File: config.mk
export PLATFORM = ihp-sg13g2
export DESIGN_NAME = genius_seq_engine
export DESIGN_NICKNAME = d
export VERILOG_FILES = /design/src/rtl/genius_seq_engine.sv
export SDC_FILE = /design/constraint.sdc
export NUM_CORES = 1
export LEC_CHECK = 0
export ABC_AREA = 0
export BUFFER_PORTS_ARGS = -buffer_cell sg13g2_buf_2
export CORE_ASPECT_RATIO = 0.6
export CORE_MARGIN = 18
export CORE_UTILIZATION = 60
export DETAILED_ROUTE_END_ITERATION = 6
export PLACE_DENSITY = 0.82
export SETUP_SLACK_MARGIN = 0.1
export SYNTH_ARGS = -nofsm -noshare
export SYNTH_HDL_FRONTEND = slang
export SYNTH_SLANG_ARGS = --single-unit
export TNS_END_PERCENT = 20
File: constraint.sdc
create_clock -name clock -period 4.25 [get_ports clock]
set_clock_uncertainty 0.2 [all_clocks]
set_input_delay 1.0625 -clock clock [delete_from_list [all_inputs] [get_ports clock]]
set_output_delay 1.0625 -clock clock [all_outputs]
set_load 0.005 [all_outputs]
File: src/rtl/genius_seq_engine.sv
// genius_seq_engine
//   Sequence-memory ("Genius") game engine. An LFSR that runs every cycle
//   fills a sequence memory at game start; the engine then shows a growing
//   prefix of that sequence and checks the player's replay, one button press
//   per symbol, until the full sequence is replayed (win) or the player errs
//   or idles too long (lose).
//
// Ports
//   clock       in   system clock, rising edge
//   reset       in   synchronous, active-low
//   start       in   level, only looked at in IDLE
//   btn         in   [N_BTN] synchronised button levels
//   state       out  [3] FSM state code (IDLE 0, FILL 1, SHOW 2, INPUT 3, ADVANCE 4)
//   level       out  [LW] current sequence length
//   step        out  [LW] index within the sequence being shown or expected
//   show_valid  out  high while a symbol is on display
//   show_sym    out  [SW] symbol on display, 0 when show_valid is low
//   busy        out  high in every state except IDLE
//   win, lose   out  one-cycle pulses in the first IDLE cycle after a game
module genius_seq_engine #(
  parameter int          N_BTN         = 4,
  parameter int          MAX_LEVEL     = 16,
  parameter int          SHOW_TICKS    = 4,
  parameter int          TIMEOUT_TICKS = 64,
  parameter logic [15:0] SEED          = 16'hACE1,
  localparam int         SW            = ($clog2(N_BTN) > 1) ? $clog2(N_BTN) : 1,
  localparam int         LW            = $clog2(MAX_LEVEL + 1)
) (
  input  logic             clock,
  input  logic             reset,
  input  logic             start,
  input  logic [N_BTN-1:0] btn,
  output logic [2:0]       state,
  output logic [LW-1:0]    level,
  output logic [LW-1:0]    step,
  output logic             show_valid,
  output logic [SW-1:0]    show_sym,
  output logic             busy,
  output logic             win,
  output logic             lose
);

  localparam int AW = (MAX_LEVEL > 1) ? $clog2(MAX_LEVEL) : 1;
  localparam int CW = $clog2(SHOW_TICKS + 1);
  localparam int TW = (TIMEOUT_TICKS > 0) ? $clog2(TIMEOUT_TICKS + 1) : 1;
  localparam logic [15:0] LFSR_MASK = 16'hB400;

  typedef enum logic [2:0] {
    ST_IDLE    = 3'd0,
    ST_FILL    = 3'd1,
    ST_SHOW    = 3'd2,
    ST_INPUT   = 3'd3,
    ST_ADVANCE = 3'd4
  } state_t;

  state_t           state_q, state_d;
  logic [LW-1:0]    level_q, level_d;
  logic [LW-1:0]    step_q, step_d;
  logic [CW-1:0]    tick_q, tick_d;
  logic [TW-1:0]    tmo_q, tmo_d;
  logic [AW-1:0]    waddr_q, waddr_d;
  logic             win_q, win_d;
  logic             lose_q, lose_d;
  logic [15:0]      lfsr_q, lfsr_d;
  logic [N_BTN-1:0] btn_q;

  logic [SW-1:0]    seq_mem [MAX_LEVEL];
  logic             mem_we;

  logic [7:0]       sym_wide;
  logic [SW-1:0]    gen_sym;
  logic [SW-1:0]    exp_sym;
  logic [N_BTN-1:0] press;
  logic             press_onehot;
  logic [SW-1:0]    press_idx;
  logic             last_step;

  // Galois LFSR, free-running in every state so the sequence depends on
  // how long the player waited before pressing start.
  always_comb begin
    lfsr_d   = {1'b0, lfsr_q[15:1]} ^ (lfsr_q[0] ? LFSR_MASK : 16'h0000);
    sym_wide = lfsr_q[7:0] % 8'(N_BTN);
    gen_sym  = sym_wide[SW-1:0];
  end

  assign exp_sym   = seq_mem[step_q[AW-1:0]];
  assign last_step = (step_q == level_q - LW'(1));

  // Rising-edge detect. btn_q follows btn every cycle, so a held button
  // produces exactly one press.
  always_comb begin
    press        = btn & ~btn_q;
    press_onehot = (press != '0) && ((press & (press - N_BTN'(1))) == '0);
    press_idx    = '0;
    for (int i = 0; i < N_BTN; i++) begin
      if (press[i]) press_idx = SW'(i);
    end
  end

  always_ff @(posedge clock) begin
    if (!reset) begin
      state_q <= ST_IDLE;
      level_q <= '0;
      step_q  <= '0;
      tick_q  <= '0;
      tmo_q   <= '0;
      waddr_q <= '0;
      win_q   <= 1'b0;
      lose_q  <= 1'b0;
      lfsr_q  <= SEED;
      btn_q   <= '1;
    end else begin
      state_q <= state_d;
      level_q <= level_d;
      step_q  <= step_d;
      tick_q  <= tick_d;
      tmo_q   <= tmo_d;
      waddr_q <= waddr_d;
      win_q   <= win_d;
      lose_q  <= lose_d;
      lfsr_q  <= lfsr_d;
      btn_q   <= btn;
    end
  end

  // Sequence storage has no reset; it is always rewritten by FILL before use.
  always_ff @(posedge clock) begin
    if (mem_we) seq_mem[waddr_q] <= gen_sym;
  end

  always_comb begin
    state_d = state_q;
    level_d = level_q;
    step_d  = step_q;
    tick_d  = tick_q;
    tmo_d   = tmo_q;
    waddr_d = waddr_q;
    win_d   = 1'b0;
    lose_d  = 1'b0;
    mem_we  = 1'b0;
    case (state_q)
      ST_IDLE: begin
        if (start) begin
          state_d = ST_FILL;
          waddr_d = '0;
        end
      end
      ST_FILL: begin
        mem_we = reset;
        if (waddr_q == AW'(MAX_LEVEL - 1)) begin
          state_d = ST_SHOW;
          level_d = LW'(1);
          step_d  = '0;
          tick_d  = '0;
        end else begin
          waddr_d = waddr_q + AW'(1);
        end
      end
      ST_SHOW: begin
        // SHOW_TICKS display cycles followed by one blank cycle per step.
        if (tick_q == CW'(SHOW_TICKS)) begin
          tick_d = '0;
          if (last_step) begin
            state_d = ST_INPUT;
            step_d  = '0;
            tmo_d   = '0;
          end else begin
            step_d = step_q + LW'(1);
          end
        end else begin
          tick_d = tick_q + CW'(1);
        end
      end
      ST_INPUT: begin
        if (press == '0) begin
          if (TIMEOUT_TICKS != 0) begin
            tmo_d = tmo_q + TW'(1);
            if (tmo_d == TW'(TIMEOUT_TICKS)) begin
              lose_d  = 1'b1;
              state_d = ST_IDLE;
            end
          end
        end else if (press_onehot && (press_idx == exp_sym)) begin
          tmo_d = '0;
          if (last_step) state_d = ST_ADVANCE;
          else           step_d  = step_q + LW'(1);
        end else begin
          // Wrong symbol or several buttons rising together.
          lose_d  = 1'b1;
          state_d = ST_IDLE;
        end
      end
      ST_ADVANCE: begin
        if (level_q == LW'(MAX_LEVEL)) begin
          win_d   = 1'b1;
          state_d = ST_IDLE;
        end else begin
          level_d = level_q + LW'(1);
          step_d  = '0;
          tick_d  = '0;
          state_d = ST_SHOW;
        end
      end
      default: state_d = ST_IDLE;
    endcase
  end

  assign state      = state_q;
  assign level      = level_q;
  assign step       = step_q;
  assign show_valid = (state_q == ST_SHOW) && (tick_q < CW'(SHOW_TICKS));
  assign show_sym   = show_valid ? exp_sym : '0;
  assign busy       = (state_q != ST_IDLE);
  assign win        = win_q;
  assign lose       = lose_q;

endmodule

* Word level (Yosys, flattened, before mapping)
Memories as Yosys holds them, arrays and structs flattened. A register that Yosys moved wholly into a read port is not among the register bits. Index checks and enable logic that the tools add are counted.
Word-level totals: output and inout port bits 19, register bits after elaboration 49, memories kept 1, bits in writable memories 32, word-level logic and storage cells 113, input port bits 7
Memories:
- seq_mem | words 16, width 2, rd ports 1, clocked after memory_dff 1, write ports 1, RTL line 67 | logic [SW-1:0] seq_mem [MAX_LEVEL];
Cells by class: reduce and logical (&&, ||, !) cells 21, muxes and demuxes 47, equality and inequality tests 22, $add $sub $neg 7, magnitude comparators 1, bitwise operators 4
Operators by type and width (number):
- two-way mux 5 bit | 9
- two-way mux 3 bit | 11
- two-way mux 7 bit | 4
- case mux 5 bit (4 select lines) | 1
- != test 2 bit (second input constant) | 9
- two-way mux 16 bit | 1
- two-way mux 4 bit | 4
- bitwise XOR 15 x 16 -> 16 bit | 1
- case mux 3 bit (5 select lines) | 1
- case mux 7 bit (2 select lines) | 1
- adder 5 x 1 -> 5 bit (second input constant) | 2
- case mux 5 bit (2 select lines) | 1
- case mux 3 bit (3 select lines) | 1
- AND reduction 3 bit | 3
- AND 4 bit | 2
- logical NOT 4 bit | 2
- two-way mux 1 bit | 8
- two-way mux 2 bit | 4
- case mux 4 bit (2 select lines) | 1
- nonzero test 4 bit | 2
- adder 7 x 1 -> 7 bit (second input constant) | 1
- == test 7 bit (second input constant) | 1
- AND reduction 7 bit | 1
- == test 3 x 2 -> 1 bit (second input constant) | 2
- other kinds (21) | 29

* Logic depth before layout (Yosys ltp)
Gate-level depths: netlist of run 1.
word-level depth 12, gate-level depth with buffers 10, mapped depth without buffers 7

* Worst setup path before layout of run 1
Ideal clock, no wire load.
path type input to register, start point in btn[2], end point reg tmo_q[4], cell stages on the path 8, data required time 3.926 ns, slack 1.978 ns, arrival time 1.948 ns, library setup time 0.124 ns, buffers on the path 1, path through nand2b_1 -> a221oi_1 -> mux2_1 -> nand3_1 -> and3_1 -> buf_2 -> nor4_1 -> nor3_1
On the way: cells in the longest elaborated chain, start to end 8, elaborated cells on any way between the ends 15, classes of those cells add/sub: 1; eq/ne: 2; mux: 4; bitwise: 2; reduce/logical: 6
RTL lines:
- start: declaration | RTL line 32 | input logic [N_BTN-1:0] btn,
- AND 4 bit (*) | RTL line 92 | press = btn & ~btn_q;
- subtractor 4 x 1 -> 4 bit | RTL line 93 | press_onehot = (press != '0) && ((press & (press - N_BTN'(1))) == '0);
- AND 4 bit | RTL line 93
- logical NOT 4 bit | RTL line 93
- logical AND 1 bit | RTL line 93
- logical AND 1 bit | RTL line 183 | end else if (press_onehot && (press_idx == exp_sym)) begin
- != test 3 bit (no line)
- AND reduction 4 bit (no line)
- end signal: assignment | RTL line 117 | tmo_q <= tmo_d;
- end: declaration | RTL line 60 | logic [TW-1:0] tmo_q, tmo_d;
Mark *: on every way between the ends. The rest lies on a longest branch, timed or not. A chain may end at the register's enable or synchronous reset.

==> results of run 1 <==
cell type report:
| cell class | instances | share of cell area [%] |
|---|---|---|
| sequential | 85 | 45.0 |
| multi-input combinational | 280 | 34.8 |
| clock buffer | 17 | 8.09 |
| tie | 85 | 6.66 |
| timing repair buffer | 42 | 3.78 |
| inverter | 17 | 1.08 |
| clock inverter | 11 | 0.647 |
layer usage:
metal / part of all wire [%] / up-vias / wire length, microns
Metal4: 2.9 / 4 / 375
Metal3: 49 / 59 / 6360
Metal5: 0.17 / - / 22
Metal1: - / 1646 / -
Metal2: 48 / 1375 / 6190
power breakdown:
group	switching [mW]	internal, mW
clock	0.256	0.571
sequential	0.0303	1.15
combinational	0.185	0.124
total	0.472	1.84
worst reg2reg max path, stage delays in order (launching register included):
cell,delay (ns)
dfrbpq_1,0.21
buf_1,0.14
nor4_2,0.23
xnor2_1,0.15
nand3_1,0.19
o21ai_1,0.40
nand3_1,0.37
nor4_1,0.21
nor3_1,0.08
state kept, by name (all words and copies together), names as in the netlist, named ones only:
signal,count
seq_mem,32
lfsr_q,16
tmo_q,7
level,5
step,5
btn_q,4
waddr_q,4
state,3
tick_q,3
lose,1
win,1
placed cells by master (no fill, tap or decap), drive strengths merged, types with 13 or more instances in the layout:
cell,count
mux2,36
buf,59
nor2,38
tiehi,85
dfrbpq,85
a21oi,25
nor3,13
and2,17
inv,28
nand2,27
o21ai,19
nand2b,26
cells by family after synthesis:
group | Yosys count
buffers and inverters | 45
XOR/XNOR | 12
AO/OA/AOI/OAI | 64
multiplexers | 46
flip-flops | 85
other | 1
AND/OR/NAND/NOR | 158
worst min-delay path by stage:
stage / startpoint / to / slack (ns) / cells past startpoint
final: lfsr_q[3] / lfsr_q[2] / 0.06 / 1
after global routing: lfsr_q[5] / lfsr_q[4] / 0.07 / 1
after CTS: lfsr_q[3] / lfsr_q[2] / 0.06 / 1
after detailed placement: lfsr_q[3] / lfsr_q[2] / 0.05 / 1
after global placement: lfsr_q[9] / lfsr_q[8] / 0.05 / 1
after floorplan: lfsr_q[15] / lfsr_q[14] / 0.05 / 1
==> impl_metrics.tcl, run 1 <==
set metrics [dict create \
    crit_slowest_cell "dfrbpq_1" \
    status "finished, violations left" \
    yosys_register_bits 85 \
    synth_comb_area_leader "simple AND/OR/NAND/NOR gates" \
    rr_endpoint "tmo_q[4]" \
    grt_usage_pct 8.18 \
    critical_path.top_delay_family "multiplexers" \
    setup_viol 0 \
    crit_path_end "show_sym[1]" \
    crit_fanout 8 \
    post_cts_resized 0 \
    synth-xor-area-share_pct 2.21 \
    place_hpwl_mm 9.85 \
    maxCapViolCount 0 \
    peakVddDrop_uv 8700 \
    seq_area_frac_synth_pct 52.9 \
    critPathKind "register to primary output" \
    io_pins 26 \
    die_h_microns 125 \
    slew_viol_final 0 \
    muxShareOfSynthArea_pct 13.2 \
    fin_area_sq_um 9260 \
    synth_top_cell_area_share_pct 52.9 \
    tns_ns 0 \
    vias 3084 \
    worstSetupStartpointType "register" \
    utilization_pct 72.3 \
    num_rows 23 \
    hold_viol_final 0 \
    syn2layout_area_growth_pct 17.6 \
    drt_pass1_iterations 4 \
    fp.dieW_microns 184 \
    numPortBuffers 25 \
    synth_area_sq_um 7870 \
    crit_path_max_incr_delay_ns 0.38 \
    rsz0062_at_grt "no" \
    syn_area_per_cell_sq_um 19.2 \
    nets 535 \
    antennaDiodeCount 0 \
    post-route-period-util_pct 63.7 \
    grt_pass1_vias 3345 \
    vias_per_cell 5.74 \
    grt_max_degree 17 \
    gp_congestion 0.491 \
    htreeDepth 4 \
    synthFlopType "dfrbpq_1" \
    layout-drive-gt1-share_pct 8.94 \
    cts_setup_buffers 0 \
    yosys.area.top_type "dfrbpq_1" \
    reg2reg_slack_ns 1.94 \
    core_region_area_sq_um 12800 \
    ys_warn_count 1 \
    cp_cell_sequence "mux4_1, mux4_1, and2_1, buf_2" \
    crit_arrival_ns 1.45 \
    die-area_sq_um 22900 \
    clk_path_buf_depth 2 \
    routedWlPerCell_microns 24.1 \
    synth.most_common_cell "dfrbpq_1" \
    cp_common_cell "mux4_1" \
    cp_num_cells 4 \
    totalPowerFinal_mw 2.31 \
    synth_cell_types 35 \
    holdCritPathClass "register to register" \
    clk_latency_ns 0.30 \
    finalWorstSetupSlack_ns 1.54 \
    p_leak_nw 278 \
    root_buffer "buf_8" \
    numCtsBuffers 17 \
    relSlewSlack_pct 83.3 \
    grt_pass1_wl_mm 21.0 \
    synthTopCellsByArea "dfrbpq_1 53%, mux2_1 8.1%, mux4_1 4.8%, nor2_1 3.4%, nand2b_1 3.0%" \
    overflow 0 \
    synthSimpleGateAreaFrac_pct 17.4 \
    grtUsagemetal2_pct 18.7 \
    wl_mm 12.9 \
    critPathCaptureType "primary output" \
    hold_buffers 0 \
    synth_compound_area_share_pct 8.18 \
    reg2reg_from "level[1]" \
    drtAntennaViolNets 0 \
    taps 0 \
    drc_errors 0 \
    fmax_mhz 369 \
    tightest_slew_ns 0.418 \
    cts_tree "done" \
    cts_sinks 85 \
    grt_util_metal4_pct 0.198 \
    path_clk_slew_ns 0.03 \
    instances_no_fill 537 \
    fin_crit_ns 2.71 \
    grt_util_metal3_pct 14.3 \
    n_fill_cell 565 \
    power_density_nw_per_um2 250 \
    antenna_found_initial 0 \
    start_util_pct 61.5 \
    grt.busiest_layer "Metal2" \
    synth_commonest_cells "85 x dfrbpq_1, 37 x nor2_1, 35 x mux2_1" \
    netlist_instances 411 \
    regArea_sq_um 4160 \
    dp_slack_ns 1.71 \
    drt_iter0_markers 182 \
    place_area_sq_um 8450 \
    crit_buf_inv 1 \
    hold_ws_ns 0.0597 \
    multiInputGateArea_sq_um 3220 \
    failed_checks "max-fanout violations" \
    placed_cells 509 \
    cp.required_ns 2.99 \
    r2r.worst_path.cells 8 \
    drv_fanout 1 \
]
No activity file was read; power rests on OpenSTA's default activity.
==> run 2: changes to the inputs <==
--- a/config.mk
+++ b/config.mk
@@ -5,13 +5,13 @@
 export SDC_FILE = /design/constraint.sdc
 export NUM_CORES = 1
 export LEC_CHECK = 0
-export ABC_AREA = 0
+export ABC_AREA = 1
 export BUFFER_PORTS_ARGS = -buffer_cell sg13g2_buf_2
 export CORE_ASPECT_RATIO = 0.6
 export CORE_MARGIN = 18
-export CORE_UTILIZATION = 60
+export CORE_UTILIZATION = 54
 export DETAILED_ROUTE_END_ITERATION = 6
-export PLACE_DENSITY = 0.82
+export PLACE_DENSITY = 0.77
 export SETUP_SLACK_MARGIN = 0.1
 export SYNTH_ARGS = -nofsm -noshare
 export SYNTH_HDL_FRONTEND = slang
==> constraint.sdc (replaced) <==
create_clock -name clock -period 2.2 [get_ports clock]
set_clock_uncertainty 0.2 [all_clocks]
set_input_delay 0.55 -clock clock [delete_from_list [all_inputs] [get_ports clock]]
set_output_delay 0.55 -clock clock [all_outputs]
set_load 0.005 [all_outputs]
==> run 2 against run 1 <==
Net effect: the flow still finishes with violations (max-fanout violations); power is 120% higher; area after synthesis is 1.4% higher; die area is 9.5% higher; non-clock buffer count is 4 higher; global-route usage is 0.31 points lower; clock power is 92% higher; critical path type unchanged; largest power group unchanged.
==> impl_metrics.tcl, run 2 <==
set metrics [dict create \
    slew_viol_final 0 \
    top_register "seq_mem" \
    core_region_area_sq_um 14200 \
    final_common_cell "nand2_1" \
    die_h_microns 130 \
    yosys_register_bits 85 \
    wl_mm 14.3 \
    taps 0 \
    hold_buffers 0 \
    die-area_sq_um 25100 \
    place_area_sq_um 8760 \
    ys_warn_count 1 \
    grt_pass1_wl_mm 22.6 \
    drv_fanout 1 \
    overflow 0 \
    clk_latency_ns 0.30 \
    synth_commonest_cells "141 x nand2_1, 85 x dfrbpq_1, 62 x inv_1" \
    syn_area_per_cell_sq_um 14.8 \
    p_int_mw 3.91 \
    power.switching_mw 1.27 \
    drc_errors 0 \
    status "finished, violations left" \
    place_hpwl_mm 10.8 \
    yosys.area.top_type "dfrbpq_1" \
    setup_viol 0 \
    htreeDepth 4 \
    cp.required_ns 1.45 \
    vias 3692 \
    post-route-period-util_pct 90.9 \
    hold_viol_final 0 \
    path_clk_slew_ns 0.03 \
    largest_registers "seq_mem (32), lfsr_q (16), tmo_q (7)" \
    cts_sinks 85 \
    placed_cells 651 \
    fin_area_sq_um 9720 \
    fp.dieW_microns 193 \
    relSlewSlack_pct 88.1 \
    synth_area_sq_um 7990 \
    seq_area_frac_synth_pct 52.1 \
    netlist_instances 541 \
    tightest_slew_ns 0.300 \
    maxCapViolCount 0 \
    crit_path_max_incr_delay_ns 0.26 \
    totalPowerFinal_mw 5.19 \
    cp_cell_sequence "buf_4, nor2_1, nand3b_1, nand3_1, nand3_1, a21oi_1, buf_2" \
    crit_slowest_cell "dfrbpq_2" \
    p_leak_nw 333 \
    critPathCaptureType "primary output" \
    seq_power_share_pct 47.9 \
    fin_crit_ns 2.00 \
    antenna_found_initial 0 \
    grt_usage_pct 7.86 \
    antennaDiodeCount 0 \
    routedWlPerCell_microns 20.8 \
    cp_common_cell "nand3_1" \
    grt_max_degree 17 \
    clockPowerShare_pct 30.7 \
    mostFrequentLayoutCells "138 x nand2_1, 85 x tiehi, 84 x dfrbpq_1" \
    syn2layout_area_growth_pct 21.7 \
    vias_per_cell 5.39 \
    hold_ws_ns 0.0570 \
    fmax_mhz 500 \
    num_rows 24 \
    rsz0062_at_grt "yes" \
    crit_fanout 7 \
    drt_iter0_markers 328 \
    instances_no_fill 685 \
    holdCritPathClass "register to register" \
    numCtsBuffers 17 \
    power_density_nw_per_um2 534 \
    largest_register_ffs 32 \
    numPortBuffers 25 \
    synth_top_cell_area_share_pct 52.1 \
    combPwrFrac_pct 21.4 \
    layout-drive-gt1-share_pct 14.3 \
    grt_pass1_vias 3746 \
    cts_tree "done" \
    critPathKind "register to primary output" \
    clk_path_buf_depth 2 \
    drtAntennaViolNets 0 \
    root_buffer "buf_8" \
    worstSetupStartpointType "register" \
    io_pins 26 \
    tns_ns 0 \
    crit_buf_inv 2 \
    synthFlopType "dfrbpq_1" \
    failed_checks "max-fanout violations" \
    drt_pass1_iterations 4 \
    gp_congestion 0.466 \
    critical_path.top_delay_family "simple AND/OR/NAND/NOR gates" \
    synthTopCellsByArea "dfrbpq_1 52%, nand2_1 13%, nand3_1 5.7%, o21ai_1 5.3%, inv_1 4.2%" \
    crit_arrival_ns 1.25 \
    nets 683 \
    synth_cell_types 30 \
    peakVddDrop_uv 10800 \
    start_util_pct 56.2 \
    p_sw_share_pct 24.6 \
    synth.most_common_cell "nand2_1" \
]
[run 2: changes by cell type after synthesis, sizes merged, moves of 14 or more]
| cell | before | now |
|---|---|---|
| buf | 28 | 14 |
| mux2 | 36 | 0 |
| inv | 17 | 70 |
| and2 | 17 | 0 |
| nand2 | 27 | 149 |
| nand3 | 10 | 50 |
| o21ai | 19 | 47 |
[run 2: cell families (layout without fill, tap and decap cells)]
group / count (synthesis) / count (layout) / synth area share, %
other cells: 1 / 85 / 0.0909
compound gates: 72 / 72 / 8.72
flops: 85 / 85 / 52.1
xor+xnor: 8 / 8 / 1.45
simple gates: 291 / 291 / 30.4
buf+inv: 84 / 144 / 7.20
[run 2: worst reg2reg max path: stages, from the launching register on]
cell,delay [ns]
dfrbpq_2,0.26
buf_8,0.11
nand2_1,0.05
nand3_1,0.05
nand3_1,0.11
nand3_1,0.12
buf_1,0.09
buf_1,0.06
nand3_1,0.10
a21oi_2,0.11
nand3_1,0.14
nand2_2,0.13
nand2_2,0.11
nand2_1,0.05
nor2b_1,0.11
[run 2: repair_timing]
action,CTS,global route
endpoints found under the setup margin,2,18
gates resized for setup,3,16
pin swaps,0,3
setup buffers,2,4
[run 2: stage by stage]
| step | setup WS, ns | util (%) |
|---|---|---|
| final | 0.201 | 68.5 |
| after floorplan | 0.434 | - |
| after global placement | 0.163 | 61.7 |
| after detailed placement | 0.0363 | 61.7 |
| after CTS | 0.0955 | 67.5 |
| after global routing | 0.0660 | 68.5 |
[run 2: power groups by stage]
stage	Sequential (mW)	Combinational, mW	Clock [mW]
final	2.48	1.11	1.59
after global routing	2.50	1.22	1.69
after CTS	2.48	1.05	1.62
after detailed placement	2.50	1.02	0
after global placement	2.49	0.972	0
after floorplan	2.46	0.803	0
[run 2: final cells by class]
cell class	count	area (sq um)
Fill cell	699	4480
Sequential cell	85	4170
Multi-Input combinational cell	371	3260
Clock buffer	17	749
Tie cell	85	617
Timing Repair Buffer	46	461
Inverter	70	408
Clock inverter	11	59.9
[run 2: routing by layer]
layer / wire length [microns] / track usage, %
Metal5: 28 / 0
Metal4: 603 / 0
Metal3: 6490 / 13.5
Metal2: 7160 / 18.4
[run 2: worst paths after layout]
check             startpoint           to  slack [ns]  depth (start not counted)
setup / recovery    register  show_sym[1]        0.20                          7
hold / removal     lfsr_q[4]    lfsr_q[3]        0.06                          2
setup reg to reg    register     register        0.27                         14
hold reg to reg    lfsr_q[4]    lfsr_q[3]        0.06                          2
==> run 3: changes to the inputs <==
--- a/config.mk
+++ b/config.mk
@@ -9,9 +9,9 @@
 export BUFFER_PORTS_ARGS = -buffer_cell sg13g2_buf_2
 export CORE_ASPECT_RATIO = 0.6
 export CORE_MARGIN = 18
-export CORE_UTILIZATION = 54
+export CORE_UTILIZATION = 50
 export DETAILED_ROUTE_END_ITERATION = 6
-export PLACE_DENSITY = 0.77
+export PLACE_DENSITY = 0.72
 export SETUP_SLACK_MARGIN = 0.1
 export SYNTH_ARGS = -nofsm -noshare
 export SYNTH_HDL_FRONTEND = slang
==> run 3 against run 2 <==
Net effect: the flow still finishes with violations (max-fanout violations); non-clock buffer count grew 8; first-iteration DRC count fell by 22%; worst hold slack improved by 0.0025 ns; global-route usage shrank 0.59 points; via count is 0.73% lower; critical endpoint is now show_sym[0]; largest power group unchanged.
==> impl_metrics.tcl, run 3 (synthesis results as in run 2) <==
set metrics [dict create \
    critical_path.top_delay_family "simple AND/OR/NAND/NOR gates" \
    crit_slowest_cell "dfrbpq_2" \
    failed_checks "max-fanout violations" \
    drt_iter0_markers 256 \
    largest_register_ffs 32 \
    crit_fanout 8 \
    worstSetupStartpointType "register" \
    antennaDiodeCount 0 \
    clk_path_buf_depth 2 \
    peakVddDrop_uv 11000 \
    routedLengthmetal2_mm 6.84 \
    seq_power_share_pct 47.7 \
    htreeDepth 4 \
    antenna_found_initial 0 \
    place_hpwl_mm 10.7 \
    root_buffer "buf_8" \
    drtAntennaViolNets 0 \
    final_common_cell "nand2_1" \
    numPortBuffers 25 \
    tightest_slew_ns 0.309 \
    drt_pass1_iterations 4 \
    grt_usage_pct 7.27 \
    fmax_mhz 492 \
    grt_pass1_wl_mm 22.1 \
    grt_max_degree 17 \
    numCtsBuffers 17 \
    nets 691 \
    clk_latency_ns 0.30 \
    cts_tree "done" \
    syn2layout_area_growth_pct 22.3 \
    slew_viol_final 0 \
    io_pins 26 \
    metal4_length_microns 386 \
    fin_crit_ns 2.03 \
    top_register "seq_mem" \
    wl_mm 14.0 \
    overflow 0 \
    setup_viol 0 \
    cp_common_cell "nand3_1" \
    p_sw_share_pct 24.4 \
    cp.required_ns 1.45 \
    crit_path_max_incr_delay_ns 0.24 \
    layout-drive-gt1-share_pct 14.7 \
    routedWlPerCell_microns 20.2 \
    combPwrFrac_pct 21.6 \
    hold_viol_final 0 \
    vias 3665 \
    p_leak_nw 399 \
    utilization_pct 63.5 \
    vias_per_cell 5.29 \
    crit_arrival_ns 1.28 \
    die-area_sq_um 26700 \
    clockPowerShare_pct 30.7 \
    start_util_pct 51.9 \
    num_rows 25 \
    critPathCaptureType "primary output" \
    wl_metal3_mm 6.75 \
    hold_buffers 0 \
    path_clk_slew_ns 0.03 \
    maxCapViolCount 0 \
    power_density_nw_per_um2 532 \
    fp.dieW_microns 199 \
    power.switching_mw 1.27 \
    holdCritPathClass "register to register" \
    crit_buf_inv 3 \
    gp_congestion 0.464 \
    drv_fanout 1 \
    largest_registers "seq_mem (32), lfsr_q (16), tmo_q (7)" \
    p_int_mw 3.93 \
    mostFrequentLayoutCells "138 x nand2_1, 85 x tiehi, 84 x dfrbpq_1" \
    cts_sinks 85 \
    post-route-period-util_pct 92.4 \
    cp_cell_sequence "buf_8, buf_2, nand2_1, nand3_1, nand3_1, nand3_1, nand2_2, nor2_2, buf_2" \
    rsz0062_at_grt "yes" \
    grt_pass1_vias 3788 \
    drc_errors 0 \
    critPathKind "register to primary output" \
    totalPowerFinal_mw 5.20 \
    die_h_microns 134 \
    tns_ns 0 \
    core_region_area_sq_um 15400 \
    relSlewSlack_pct 87.7 \
    taps 0 \
    status "finished, violations left" \
]
-- run 3: path summary, 6_finish.rpt --
path                                     to  depth (start not counted)       start  slack [ns]
worst max-delay path            show_sym[0]                          9    register        0.17
worst min-delay path             lfsr_q[14]                          2  lfsr_q[15]        0.06
worst max register to register     state[1]                         15    register        0.26
worst min register to register   lfsr_q[14]                          2  lfsr_q[15]        0.06
-- run 3: through the flow --
stage / hold slack [ns] / std cells / setup slack, ns / instance area (sq um)
CTS: 0.0626 / 683 / 0.105 / 9610
global route: 0.0711 / 693 / 0.0757 / 9770
floorplan: 0.0412 / 625 / 0.434 / 8590
global placement: 0.0433 / 652 / 0.183 / 8770
detailed placement: 0.0538 / 652 / 0.0521 / 8770
finish: 0.0595 / 693 / 0.168 / 9770
-- run 3: power groups by stage --
stage	combinational (mW)	clock, mW	sequential, mW
after detailed placement	1.02	0	2.49
after CTS	1.04	1.63	2.48
after global routing	1.26	1.69	2.50
after global placement	0.982	0	2.49
after floorplan	0.803	0	2.46
final	1.12	1.60	2.48
-- run 3: what timing repair did --
| action | CTS | global route |
|---|---|---|
| pin swaps | 0 | 11 |
| resized for setup | 3 | 20 |
| setup buffers | 3 | 10 |
| endpoints found under the setup margin | 1 | 20 |
-- run 3: worst reg2reg max path, stage by stage (launching register included) --
cell and delay, ns:
dfrbpq_2 0.24, buf_8 0.11, buf_2 0.08, nand2_1 0.04, nand3_1 0.08, nand3_1 0.05
nand3_1 0.18, nand2_2 0.09, buf_1 0.09, nand2_1 0.06, a21oi_2 0.09, nand3_1 0.13
buf_1 0.10, o21ai_1 0.15, nor2_1 0.07, nor2b_1 0.06
-- run 3: routing by layer --
metal / up-vias / track usage [%] / part of all wire (%)
Metal5: - / 0 / 0.11
Metal4: 3 / 0.0170 / 2.8
Metal3: 71 / 13.3 / 48
Metal1: 1998 / - / -
Metal2: 1593 / 16.1 / 49
-- run 3: layout make-up --
type	count	area [sq um]
tie	85	617
sequential	85	4170
multi-input combinational	371	3260
fill	811	5610
clock inverter	11	59.9
clock buffer	17	749
inverter	70	408
timing repair buffer	54	503
